<file path="src/rtl/full_adder_8_pkg.sv">
// full_adder_8_pkg
// Shared constants for the registered 8-bit ripple adder.
//   WIDTH    : operand width (fixed at 8)
//   SUM_RST  : value of sum after reset
//   COUT_RST : value of c_out after reset
package full_adder_8_pkg;

    localparam int WIDTH = 8;
    localparam logic [WIDTH-1:0] SUM_RST  = '0;
    localparam logic             COUT_RST = 1'b0;

    // Full 9-bit result as seen on {c_out, sum}.
    typedef struct packed {
        logic             c_out;
        logic [WIDTH-1:0] sum;
    } add_result_t;

endpackage

</file>
<file path="src/rtl/full_adder_8_fa_bit.sv">
// fa_bit
// One-bit combinational full adder cell, chained to form the ripple adder.
// Ports:
//   a, b   : operand bits
//   c_in   : carry from the previous cell
//   sum    : sum bit
//   c_out  : carry to the next cell
module fa_bit (
    input  logic a,
    input  logic b,
    input  logic c_in,
    output logic sum,
    output logic c_out
);

    logic prop;

    assign prop  = a ^ b;
    assign sum   = prop ^ c_in;
    assign c_out = (a & b) | (c_in & prop);

endmodule

</file>
<file path="src/rtl/full_adder_8.sv">
// full_adder_8
// Registered 8-bit unsigned adder built from a ripple chain of fa_bit cells.
// {c_out, sum} holds the 9-bit result of the operands sampled on the previous
// rising edge of clk.
// Ports:
//   clk   : system clock, rising edge
//   rst   : synchronous reset, active-high
//   a, b  : unsigned operands
//   c_in  : carry-in, present only when FULL_ADDER_8_CIN_EN is defined
//   sum   : registered result bits [7:0]
//   c_out : registered carry out of bit 7
// Build option:
//   FULL_ADDER_8_CIN_EN : adds the c_in port; otherwise carry-in is tied to 0.
module full_adder_8
    import full_adder_8_pkg::*;
(
    input  logic             clk,
    input  logic             rst,
    input  logic [WIDTH-1:0] a,
    input  logic [WIDTH-1:0] b,
`ifdef FULL_ADDER_8_CIN_EN
    input  logic             c_in,
`endif
    output logic [WIDTH-1:0] sum,
    output logic             c_out
);

    logic [WIDTH:0]   carry;
    logic [WIDTH-1:0] sum_n;
    add_result_t      result_n;

`ifdef FULL_ADDER_8_CIN_EN
    assign carry[0] = c_in;
`else
    assign carry[0] = 1'b0;
`endif

    for (genvar i = 0; i < WIDTH; i++) begin : g_chain
        fa_bit u_fa_bit (
            .a     (a[i]),
            .b     (b[i]),
            .c_in  (carry[i]),
            .sum   (sum_n[i]),
            .c_out (carry[i+1])
        );
    end

    assign result_n.sum   = sum_n;
    assign result_n.c_out = carry[WIDTH];

    always_ff @(posedge clk) begin
        if (rst) begin
            sum   <= SUM_RST;
            c_out <= COUT_RST;
        end else begin
            sum   <= result_n.sum;
            c_out <= result_n.c_out;
        end
    end

endmodule

</file>
<file path="config.mk">
export PLATFORM = ihp-sg13g2
export DESIGN_NAME = full_adder_8
export DESIGN_NICKNAME = d
export VERILOG_FILES = /design/src/rtl/full_adder_8_pkg.sv /design/src/rtl/full_adder_8_fa_bit.sv /design/src/rtl/full_adder_8.sv
export SDC_FILE = /design/constraint.sdc
export NUM_CORES = 1
export LEC_CHECK = 0
export BUFFER_PORTS_ARGS = -buffer_cell sg13g2_buf_2
export CORE_AREA = 20 20 83 86
export CTS_BUF_LIST = sg13g2_buf_2
export CTS_CLUSTER_DIAMETER = 150
export CTS_CLUSTER_SIZE = 8
export DETAILED_ROUTE_END_ITERATION = 7
export DIE_AREA = 0 0 103 106
export PLACE_DENSITY = 0.59
export SETUP_SLACK_MARGIN = 0.2
export SLEW_MARGIN = 20
export SYNTH_ARGS = -nofsm -noshare
export SYNTH_HDL_FRONTEND = slang
export SYNTH_SLANG_ARGS = --single-unit
</file>
<file path="constraint.sdc">
create_clock -name clk -period 3.2 [get_ports clk]
set_clock_uncertainty 0.2 [all_clocks]
set_input_delay 0.64 -clock clk [delete_from_list [all_inputs] [get_ports clk]]
set_output_delay 0.64 -clock clk [all_outputs]
set_load 0.01 [all_outputs]
</file>
=== Word-level counts from Yosys, hierarchy flattened ===
Index checks and enable logic that the tools add are counted.

* Bitwise operators: 37

{| class="wikitable"
|+ Operators by type and width
! operator !! number
|-
| $and A1 B1 Y1 || 15
|-
| $xor A1 B1 Y1 || 15
|-
| $or A1 B1 Y1 || 7
|}

* Flip-flop bits (word level): 9
* Input bits: 18

=== Depth between registers and ports, before layout ===
Gate-level depths: netlist of the first run.

* Word-level depth: 15
* Gate-level depth with buffers: 5

=== Modules after synthesis ===
A second synthesis of the first run with hierarchy kept.

* Cell total of the unflattened synthesis: 60
* Area total of the unflattened synthesis: 958.0 sq um

{| class="wikitable"
|+ By module, submodules not included
! module !! times used !! cells an instance !! area an instance (sq um) !! seq. area each (sq um)
|-
| full_adder_8 || 1 || 20 || 537.1 || 440.9
|-
| fa_bit || 8 || 5 || 52.6 || 0.0
|}

=== Least setup slack after synthesis of the first run ===
No wires, ideal clock.

* Path kind: input-to-reg
* From: input port b[0]
* To: register sum[7]
* Library setup time: 0.122 ns
* Data arrival time: 1.294 ns
* Data required time: 2.878 ns
* Slack: 1.585 ns
* Stages: 5
* Path through: a22oi_1 -> o21ai_1 -> nand3_1 -> a21oi_2 -> mux2_1

* Word-level cells in the longest chain between the ends: 14

{| class="wikitable"
|+ RTL lines
! what !! line !! text
|-
| start: declaration || full_adder_8.sv:20 || <nowiki>input logic [WIDTH-1:0] b,</nowiki>
|-
| $and A1 B1 Y1 (2 in series) || full_adder_8_fa_bit.sv:20 || <nowiki>assign c_out = (a & b) | (c_in & prop);</nowiki>
|-
| $or A1 B1 Y1 || full_adder_8_fa_bit.sv:20 ||
|-
| $and A1 B1 Y1 || full_adder_8_fa_bit.sv:20 ||
|-
| $or A1 B1 Y1 || full_adder_8_fa_bit.sv:20 ||
|-
| $and A1 B1 Y1 || full_adder_8_fa_bit.sv:20 ||
|-
| $or A1 B1 Y1 || full_adder_8_fa_bit.sv:20 ||
|-
| $and A1 B1 Y1 || full_adder_8_fa_bit.sv:20 ||
|-
| $or A1 B1 Y1 || full_adder_8_fa_bit.sv:20 ||
|-
| $and A1 B1 Y1 || full_adder_8_fa_bit.sv:20 ||
|-
| $or A1 B1 Y1 || full_adder_8_fa_bit.sv:20 ||
|-
| $and A1 B1 Y1 || full_adder_8_fa_bit.sv:20 ||
|-
| $or A1 B1 Y1 || full_adder_8_fa_bit.sv:20 ||
|-
| $xor A1 B1 Y1 || full_adder_8_fa_bit.sv:19 || <nowiki>assign sum = prop ^ c_in;</nowiki>
|-
| end signal: assignment || full_adder_8.sv:56 || <nowiki>sum <= result_n.sum;</nowiki>
|-
| end: declaration || full_adder_8.sv:24 || <nowiki>output logic [WIDTH-1:0] sum,</nowiki>
|}

No other way between the ends.
A chain may end at the register's enable or synchronous reset.

=== Final worst setup path of the first run ===
* From: input port a[0]
* To: register sum[7]

* Word-level cells in the longest chain between the ends: 14

{| class="wikitable"
|+ RTL lines
! what !! line !! text
|-
| start: declaration || full_adder_8.sv:19 || <nowiki>input logic [WIDTH-1:0] a,</nowiki>
|-
| $and A1 B1 Y1 (2 in series) || full_adder_8_fa_bit.sv:20 ||
|-
| $or A1 B1 Y1 || full_adder_8_fa_bit.sv:20 ||
|-
| $and A1 B1 Y1 || full_adder_8_fa_bit.sv:20 ||
|-
| $or A1 B1 Y1 || full_adder_8_fa_bit.sv:20 ||
|-
| $and A1 B1 Y1 || full_adder_8_fa_bit.sv:20 ||
|-
| $or A1 B1 Y1 || full_adder_8_fa_bit.sv:20 ||
|-
| $and A1 B1 Y1 || full_adder_8_fa_bit.sv:20 ||
|-
| $or A1 B1 Y1 || full_adder_8_fa_bit.sv:20 ||
|-
| $and A1 B1 Y1 || full_adder_8_fa_bit.sv:20 ||
|-
| $or A1 B1 Y1 || full_adder_8_fa_bit.sv:20 ||
|-
| $and A1 B1 Y1 || full_adder_8_fa_bit.sv:20 ||
|-
| $or A1 B1 Y1 || full_adder_8_fa_bit.sv:20 ||
|-
| $xor A1 B1 Y1 || full_adder_8_fa_bit.sv:19 ||
|}

No other way between the ends.

==> results_dict.tcl, run 1 <==
set metrics [dict create \
    via_count 549 \
    worst_pin_slew_ns 0.2559 \
    timing.final.crit_share_pct 51.25 \
    drc 0 \
    pwr-share-clk_pct 15.4 \
    layout.nets 133 \
    fin_crit_ns 1.640 \
    tns_ns 0 \
    drt_iter0_drc 23 \
    nWellTaps 0 \
    slew_violations 0 \
    ant_nets 0 \
    dp.cells 110 \
    synth_area_sq_um 1130 \
    setup_ws_ns 1.560 \
    dpl-instance-area_sq_um 1417 \
    synth_comb_area_leader "simple AND/OR/NAND/NOR gates" \
    start_kind "input port" \
    switching_share_pct 19.68 \
    grt_overflow 0 \
    worstHoldPathCells 3 \
    synth_top_flop_cell "dfrbpq_1" \
    cts_sinks 9 \
    antenna_cells 0 \
    antenna_found_initial 0 \
    p_int_uw 215.1 \
    dieWidth_um 103 \
    hold_viol 0 \
    hold_start "b[7]" \
    setup_violations 0 \
    cts_buffers 3 \
    ctsRootBufferMaster "buf_2" \
    p_comb_share_pct 22.0 \
    regArea_sq_um 440.9 \
    drv_cap 0 \
    synth-simple-area-share_pct 25.36 \
    avgSynthCellArea_sq_um 14.87 \
    dieHeight_um 106 \
    rsz0062_at_grt "no" \
    cts_buffer_depth 2 \
    p_leak_nw 147.1 \
    core_area_sq_um 3774 \
    netlist.area_leader.share_pct 39.01 \
    power_density_nw_per_um2 184.9 \
    place_hpwl_um 1854 \
    yosysSeqAreaShare_pct 39.01 \
    muxShareOfSynthArea_pct 4.816 \
    first_pass_iters 4 \
    ioPinCount 27 \
    area_growth_pct 28.25 \
    holdPathEnd "c_out$_SDFF_PP0_" \
    dpl_worst_slack_ns 1.408 \
    ys.warnings.count 1 \
    gp_congestion 0.5165 \
    fp.dieArea_sq_um 10920 \
    synth_cell_types 23 \
    pwr-share-seq_pct 62.6 \
    synth_compound_area_share_pct 14.60 \
    multi_input_area_sq_um 651.4 \
    peakVddDrop_v 0.0003706 \
    grt_max_degree 9 \
    synth_area_leader_cell "dfrbpq_1" \
    relSlewSlack_pct 89.80 \
    status "finished, final reports clean" \
    holdCritPathClass "in -> reg" \
    yosysMostFrequentCell "nor2_1" \
    wl_per_cell_um 18.75 \
    utilization_pct 38.41 \
    initial_core_util_pct 29.95 \
    ys_ff_latch 9 \
    yosys-top-cells-area "dfrbpq_1 (39%), xnor2_1 (10%), nor2_1 (6.4%), mux2_1 (4.8%), o21ai_1 (4.8%)" \
    worstPathRequired_ns 3.04 \
    grt_pass1_wl_um 3333 \
    drv_fanout 0 \
    ctsHoldBuffers 0 \
    cts_htree_levels 1 \
    vias_per_cell 4.816 \
    synth_xor_area_share_pct 12.84 \
    p_sw_uw 52.75 \
    num_rows 16 \
    grt_pass1_vias 560 \
    path_clk_slew_ns 0.05 \
    fmax_mhz 609.8 \
    cp_max_fo 6 \
    worstSetupEndpointType "flip-flop" \
    cts_tree "done" \
    io_buffers 26 \
    critPathKind "in -> reg" \
    postCtsResizedCells 0 \
    nFillCells 268 \
    wirelength_um 2137 \
    grtUsageTotal_pct 2.851 \
    drive_above_1_share_pct 26.32 \
    critical_path_arrival_ns 1.48 \
    synth.top_cells.by_count "nor2_1 (10), dfrbpq_1 (9), xnor2_1 (8)" \
    final_cell_area_sq_um 1450 \
    final_cells 114 \
    cts_setup_buffers 0 \
    synth_cells 76 \
]
## cell type report
| type | instances | share of cell area [%] |
|---|---|---|
| Inverter | 3 | 1.126 |
| Multi-Input combinational cell | 62 | 44.93 |
| Clock inverter | 1 | 0.3755 |
| Sequential cell | 9 | 30.41 |
| Timing Repair Buffer | 27 | 16.77 |
| Tie cell | 9 | 4.506 |
| Clock buffer | 3 | 1.877 |
## flip-flops by register name, indices dropped and copies added (netlist names)
register  flops
sum           8
c_out         1
## kinds of logic (layout without fill, tap and decap cells)
logic type             count (synthesis)  after routing
multiplexers                           3              3
flip-flops                             9              9
XOR/XNOR                              10             10
buffers and inverters                  4             34
AO/OA/AOI/OAI                         16             16
AND/OR/NAND/NOR                       33             33
other                                  1              9
## worst max-delay path by stage
stage / startpoint / end / slack [ns] / cells past startpoint
after global placement: b[0] / sum[5]$_SDFF_PP0_ / 1.41 / 6
after floorplan: b[0] / sum[7]$_SDFF_PP0_ / 1.58 / 5
final: a[0] / sum[7]$_SDFF_PP0_ / 1.56 / 6
after CTS: a[0] / sum[7]$_SDFF_PP0_ / 1.57 / 6
after global routing: b[0] / sum[5]$_SDFF_PP0_ / 1.54 / 6
after detailed placement: a[0] / sum[7]$_SDFF_PP0_ / 1.41 / 6
## per-layer routing
| metal | track usage [%] | vias to the layer above | wire length, um |
|---|---|---|---|
| Metal4 | 0 | 0 | 0 |
| Metal5 | 0 | - | 0 |
| Metal1 | - | 336 | - |
| Metal3 | 3.325 | 0 | 714 |
| Metal2 | 8.966 | 213 | 1423 |
## worst max-delay path, stage by stage
cell     delay (ns)
buf_2          0.07
a22oi_1        0.08
o21ai_1        0.24
nand3_1        0.19
a21oi_2        0.10
mux2_1         0.16
## power by group through the flow
| stage | combinational (mW) | sequential [mW] | clock [mW] |
|---|---|---|---|
| after floorplan | 0.0313 | 0.173 | 0 |
| after global placement | 0.0588 | 0.170 | 0 |
| after detailed placement | 0.0596 | 0.170 | 0 |
| after CTS | 0.0598 | 0.168 | 0.0433 |
| after global routing | 0.0653 | 0.168 | 0.0488 |
| final | 0.0588 | 0.168 | 0.0413 |
## metrics by stage
stage | hold slack, ns | power [mW]
floorplan | 0.5505 | 0.2042
global placement | 0.6388 | 0.2288
detailed placement | 0.6422 | 0.2295
CTS | 0.4731 | 0.2710
global route | 0.4712 | 0.2822
finish | 0.4796 | 0.2680
## layout by cell type (no fill, tap or decap)
master / instances
dfrbpq_1: 9
inv_1: 4
nand3b_1: 3
a21o_1: 1
nor3_1: 2
or2_1: 2
nand2b_1: 1
buf_1: 1
nand3_1: 4
xnor2_1: 8
tiehi: 9
a21oi_1: 4
nor2b_1: 2
nor2_1: 10
a21oi_2: 1
nand4_1: 2
nand2_1: 5
and2_1: 2
buf_2: 29
a22oi_1: 3
xor2_1: 2
a221oi_1: 1
mux2_1: 3
o21ai_1: 6
(Power assumes the default switching activity.)
==> inputs of run 2 (changes only) <==
==> constraint.sdc (replaced) <==
create_clock -name clk -period 1.7 [get_ports clk]
set_clock_uncertainty 0.2 [all_clocks]
set_input_delay 0.34 -clock clk [delete_from_list [all_inputs] [get_ports clk]]
set_output_delay 0.34 -clock clk [all_outputs]
set_load 0.01 [all_outputs]
==> results_dict.tcl, run 2 (synthesized netlist as in run 1, its figures left out) <==
set metrics [dict create \
    status "finished, final reports clean" \
    cts_htree_levels 1 \
    p_sw_uw 98.89 \
    holdCritPathClass "in -> reg" \
    first_pass_iters 4 \
    start_kind "input port" \
    pwr-share-seq_pct 62.7 \
    final_cell_area_sq_um 1450 \
    wl_per_cell_um 18.52 \
    place_hpwl_um 1837 \
    ioPinCount 27 \
    p_comb_share_pct 21.9 \
    grt_overflow 0 \
    critical_path_arrival_ns 1.16 \
    num_rows 16 \
    hold_viol 0 \
    drc 0 \
    worstPathRequired_ns 1.54 \
    reg.largest.list "sum x8, c_out x1" \
    antenna_found_initial 0 \
    relSlewSlack_pct 89.99 \
    route.metal4.wl_um 6 \
    p_leak_nw 148.7 \
    rsz0062_at_grt "no" \
    drt_iter0_drc 28 \
    antenna_cells 0 \
    timing.final.crit_share_pct 77.75 \
    cp_max_fo 6 \
    cp_slowest_stage_delay_ns 0.24 \
    cts_buffer_depth 2 \
    switching_share_pct 19.63 \
    grtUsageTotal_pct 2.803 \
    grt_max_degree 9 \
    grt_pass1_vias 593 \
    largest-register "sum" \
    fp.dieArea_sq_um 10920 \
    core_area_sq_um 3774 \
    wirelength_um 2111 \
    dpl-instance-area_sq_um 1417 \
    cts_sinks 9 \
    nWellTaps 0 \
    ant_nets 0 \
    multi_input_area_sq_um 651.4 \
    gp_congestion 0.5163 \
    tns_ns 0 \
    setup_violations 0 \
    layout.nets 133 \
    ctsRootBufferMaster "buf_2" \
    power_density_nw_per_um2 347.6 \
    regArea_sq_um 440.9 \
    fmax_mhz 756.6 \
    area_growth_pct 28.25 \
    p_int_uw 404.8 \
    worstHoldPathCells 3 \
    drv_cap 0 \
    via_count 556 \
    vias_per_cell 4.877 \
    critPathKind "in -> reg" \
    path_clk_slew_ns 0.05 \
    cp_slowest_cell "o21ai_1" \
    cts_buffers 3 \
    dieWidth_um 103 \
    final_cell_mix "buf_2 (29), nor2_1 (10), dfrbpq_1 (9), tiehi (9), xnor2_1 (8)" \
    final_common_cell "buf_2" \
    slew_violations 0 \
    worstSetupEndpointType "flip-flop" \
    peakVddDrop_v 0.0005349 \
    metal3_length_um 741 \
    drive_above_1_share_pct 26.32 \
    worst_pin_slew_ns 0.2511 \
    dieHeight_um 106 \
    largest_register_ffs 8 \
    cp_cell_sequence "buf_2 > a22oi_1 > o21ai_1 > nand3_1 > a21oi_2 > mux2_1" \
    fin_crit_ns 1.322 \
    postCtsResizedCells 0 \
    nFillCells 261 \
    initial_core_util_pct 29.95 \
    drv_fanout 0 \
    cts_tree "done" \
    io_buffers 26 \
    ctsHoldBuffers 0 \
    drt-metal2-wl_um 1362 \
    cts_setup_buffers 0 \
    pwr-share-clk_pct 15.5 \
    grt_pass1_wl_um 3362 \
]
-- run 2: critical path, delay by kind of cell --
kind                   cells  cell delay (ns)
AOI/OAI and AO/OA          3             0.42
and+or+nand+nor            1             0.18
buffers and inverters      1             0.07
muxes                      1             0.16
-- run 2: final timing paths --
path | startpoint | to
max | b[0] | sum[7]$_SDFF_PP0_
min | b[7] | c_out$_SDFF_PP0_
-- run 2: power groups by stage --
| stage | Clock, mW | Combinational [mW] | Sequential, mW |
|---|---|---|---|
| after CTS | 0.0806 | 0.112 | 0.316 |
| after global placement | 0 | 0.111 | 0.320 |
| after floorplan | 0 | 0.0589 | 0.325 |
| after detailed placement | 0 | 0.112 | 0.320 |
| after global routing | 0.0909 | 0.123 | 0.316 |
| final | 0.0779 | 0.110 | 0.316 |
-- run 2: cell type report --
| class | count | share of cell area [%] |
|---|---|---|
| multi-input combinational | 62 | 44.93 |
| sequential | 9 | 30.41 |
| clock buffer | 3 | 1.877 |
| inverter | 3 | 1.126 |
| timing repair buffer | 27 | 16.77 |
| tie | 9 | 4.506 |
| clock inverter | 1 | 0.3755 |
-- run 2: through the flow --
stage	instances	util, %	power [mW]	setup slack (ns)	hold WS (ns)
after global placement	110	37.55	0.4305	0.2185	0.3393
after floorplan	84	-	0.3843	0.3848	0.2505
after global routing	114	38.41	0.5299	0.3118	0.1772
after detailed placement	110	37.55	0.4321	0.2077	0.3415
final	114	38.41	0.5039	0.3783	0.1790
after CTS	114	38.41	0.5088	0.3767	0.1750
-- run 2: routing by layer --
layer / up-vias / track usage [%] / part of all wire (%)
Metal1: 337 / - / -
Metal2: 217 / 8.736 / 65
Metal3: 2 / 3.325 / 35
Metal4: 0 / 0 / 0.28
Metal5: - / 0 / 0
==> inputs of run 3 (changes only) <==
--- a/config.mk
+++ b/config.mk
@@ -5,6 +5,7 @@
 export SDC_FILE = /design/constraint.sdc
 export NUM_CORES = 1
 export LEC_CHECK = 0
+export ABC_AREA = 1
 export BUFFER_PORTS_ARGS = -buffer_cell sg13g2_buf_2
 export CORE_AREA = 20 20 83 86
 export CTS_BUF_LIST = sg13g2_buf_2
@@ -12,7 +13,7 @@
 export CTS_CLUSTER_SIZE = 8
 export DETAILED_ROUTE_END_ITERATION = 7
 export DIE_AREA = 0 0 103 106
-export PLACE_DENSITY = 0.59
+export PLACE_DENSITY = 0.55
 export SETUP_SLACK_MARGIN = 0.2
 export SLEW_MARGIN = 20
 export SYNTH_ARGS = -nofsm -noshare
==> constraint.sdc (replaced) <==
create_clock -name clk -period 1.05 [get_ports clk]
set_clock_uncertainty 0.2 [all_clocks]
set_input_delay 0.21 -clock clk [delete_from_list [all_inputs] [get_ports clk]]
set_output_delay 0.21 -clock clk [all_outputs]
set_load 0.01 [all_outputs]
==> results_dict.tcl, run 3 <==
set metrics [dict create \
    vias_per_cell 4.204 \
    nWellTaps 0 \
    cts_tree "done" \
    start_kind "input port" \
    drv_fanout 0 \
    cts_buffers 3 \
    cts_buffer_depth 2 \
    yosysSeqAreaShare_pct 47.93 \
    synth_area_leader_cell "dfrbpq_1" \
    cts_sinks 9 \
    cts_htree_levels 1 \
    largest-register "sum" \
    holdCritPathClass "in -> reg" \
    grt_pass1_vias 614 \
    wl_per_cell_um 17.12 \
    area_growth_pct 81.07 \
    final_cell_mix "buf_1 (44), buf_2 (29), nand2_2 (14), dfrbpq_1 (9), tiehi (9)" \
    dieHeight_um 106 \
    rsz0062_at_grt "yes" \
    ioPinCount 27 \
    synth_cells 57 \
    wirelength_um 2431 \
    ctsRootBufferMaster "buf_2" \
    nFillCells 250 \
    gp_congestion 0.4998 \
    hold_viol 1 \
    worstHoldPathCells 2 \
    grt_pass1_wl_um 3823 \
    relSlewSlack_pct 94.99 \
    layout.nets 161 \
    dpl_worst_slack_ns -0.3863 \
    drv_cap 0 \
    cp_cell_sequence "buf_16 > nand2_2 > buf_1 > buf_2 > buf_1 > buf_1 > buf_1 > buf_1 > buf_1 > buf_1 > buf_2 > buf_8 > o21ai_1 > a21oi_1" \
    hold-worst-slack_ns -0.02457 \
    holdPathEnd "c_out$_SDFF_PP0_" \
    io_buffers 26 \
    fin_crit_ns 1.272 \
    ys.warnings.count 1 \
    largest_register_ffs 8 \
    initial_core_util_pct 24.38 \
    drt_iter0_drc 9 \
    drc 0 \
    grtUsageTotal_pct 3.381 \
    p_leak_nw 139.4 \
    synth.top_cells.by_count "nand2_2 (13), dfrbpq_1 (9), o21ai_1 (8)" \
    antenna_cells 0 \
    first_pass_iters 4 \
    slew_violations 0 \
    num_rows 16 \
    hold_start "rst" \
    core_area_sq_um 3774 \
    utilization_pct 44.13 \
    worstPathRequired_ns 0.90 \
    synth_top_flop_cell "dfrbpq_1" \
    synth_cell_types 13 \
    fp.dieArea_sq_um 10920 \
    reg.largest.list "sum x8, c_out x1" \
    fmax_mhz 786.4 \
    timing.final.crit_share_pct 121.1 \
    path_clk_slew_ns 0.05 \
    ys_ff_latch 9 \
    avgSynthCellArea_sq_um 16.14 \
    cp_common_cell "buf_1" \
    status "finished with violations" \
    drive_above_1_share_pct 35.21 \
    cp_slowest_cell "o21ai_1" \
    critPathKind "in -> reg" \
    synth_area_sq_um 919.9 \
    grt_overflow 0 \
    cp_slowest_stage_delay_ns 0.09 \
    setup_ws_ns -0.2217 \
    yosysMostFrequentCell "nand2_2" \
    grt_max_degree 9 \
    netlist.area_leader.share_pct 47.93 \
    cp_max_fo 3 \
    worst_pin_slew_ns 0.1255 \
    via_count 597 \
    power_density_nw_per_um2 512.3 \
    place_hpwl_um 1620 \
    peakVddDrop_v 0.003505 \
    critical_path_arrival_ns 1.12 \
    yosys-top-cells-area "dfrbpq_1 (48%), nand2_2 (15%), xor2_1 (9.5%), o21ai_1 (7.9%), nor2b_1 (5.9%)" \
    ant_nets 0 \
    antenna_found_initial 0 \
    setup_violations 8 \
    failed_checks "negative hold slack, negative setup slack" \
    dieWidth_um 103 \
    final_common_cell "buf_1" \
    worstSetupEndpointType "flip-flop" \
]
-- run 3: changes by cell type after synthesis, moves of 4 or more --
cell     change
nand2_2     +13
nand3_1      -4
xnor2_1      -8
nor2b_1      +4
nor2_1       -8
xor2_1       +4
-- run 3: cells by family after synthesis --
family                 share of synthesized area (%)
other                                         0.7890
flip-flops                                     47.93
XOR/XNOR                                       9.467
buffers and inverters                         0.7890
AND/OR/NAND/NOR                                30.57
AO/OA/AOI/OAI                                  10.45
-- run 3: timing repair --
action / in CTS / in global routing
pin swaps: 3 / 1
endpoints found under the hold margin: 1 / 1
setup buffers: 23 / 4
gates resized for setup: 5 / 4
setup endpoints to repair: 6 / 17
-- run 3: power breakdown --
part	total [mW]	switching, mW	internal (mW)
clock	0.132	0.0728	0.0596
combinational	0.218	0.0985	0.119
sequential	0.503	0.00451	0.499
total	0.853	0.176	0.677
-- run 3: how the worst max path moves through the flow --
stage,startpoint,endpoint,depth (start not counted)
4_1_cts,a[0],sum[7]$_SDFF_PP0_,16
3_3_place_gp,b[0],c_out$_SDFF_PP0_,15
6_report,a[0],sum[1]$_SDFF_PP0_,14
2_1_floorplan,b[0],sum[7]$_SDFF_PP0_,15
5_1_grt,a[0],c_out$_SDFF_PP0_,15
3_5_place_dp,b[0],sum[7]$_SDFF_PP0_,16
-- run 3: cell type report --
cell class,instances,area (sq um),area share [%]
tie,9,65.32,3.922
clock inverter,1,5.443,0.3268
multi-input combinational,46,471.7,28.32
clock buffer,3,27.22,1.634
timing repair buffer,73,647.7,38.89
inverter,1,7.258,0.4357
sequential,9,440.9,26.47
-- run 3: critical path: cells and delay by family --
family / cells / cell delay, ns
buf+inv: 11 / 0.72
compound gates: 2 / 0.13
simple gates: 1 / 0.05
-- run 3: metrics by stage --
step | cells | power [mW] | TNS, ns | area [sq um]
after floorplan | 65 | 0.5912 | -0.6904 | 978.0
after global placement | 111 | 0.6710 | -1.267 | 1359
after detailed placement | 111 | 0.6751 | -1.496 | 1359
after CTS | 138 | 0.8445 | -1.026 | 1615
after global routing | 142 | 0.9004 | -2.122 | 1666
final | 142 | 0.8533 | -1.511 | 1666
-- run 3: metal layers --
layer	routed length [um]	part of all wire [%]	up-vias	global-route usage [%]
Metal1	-	-	348	-
Metal2	1560	64	239	10.67
Metal3	821	34	10	3.917
Metal4	49	2.0	0	0
Metal5	0	0	-	0
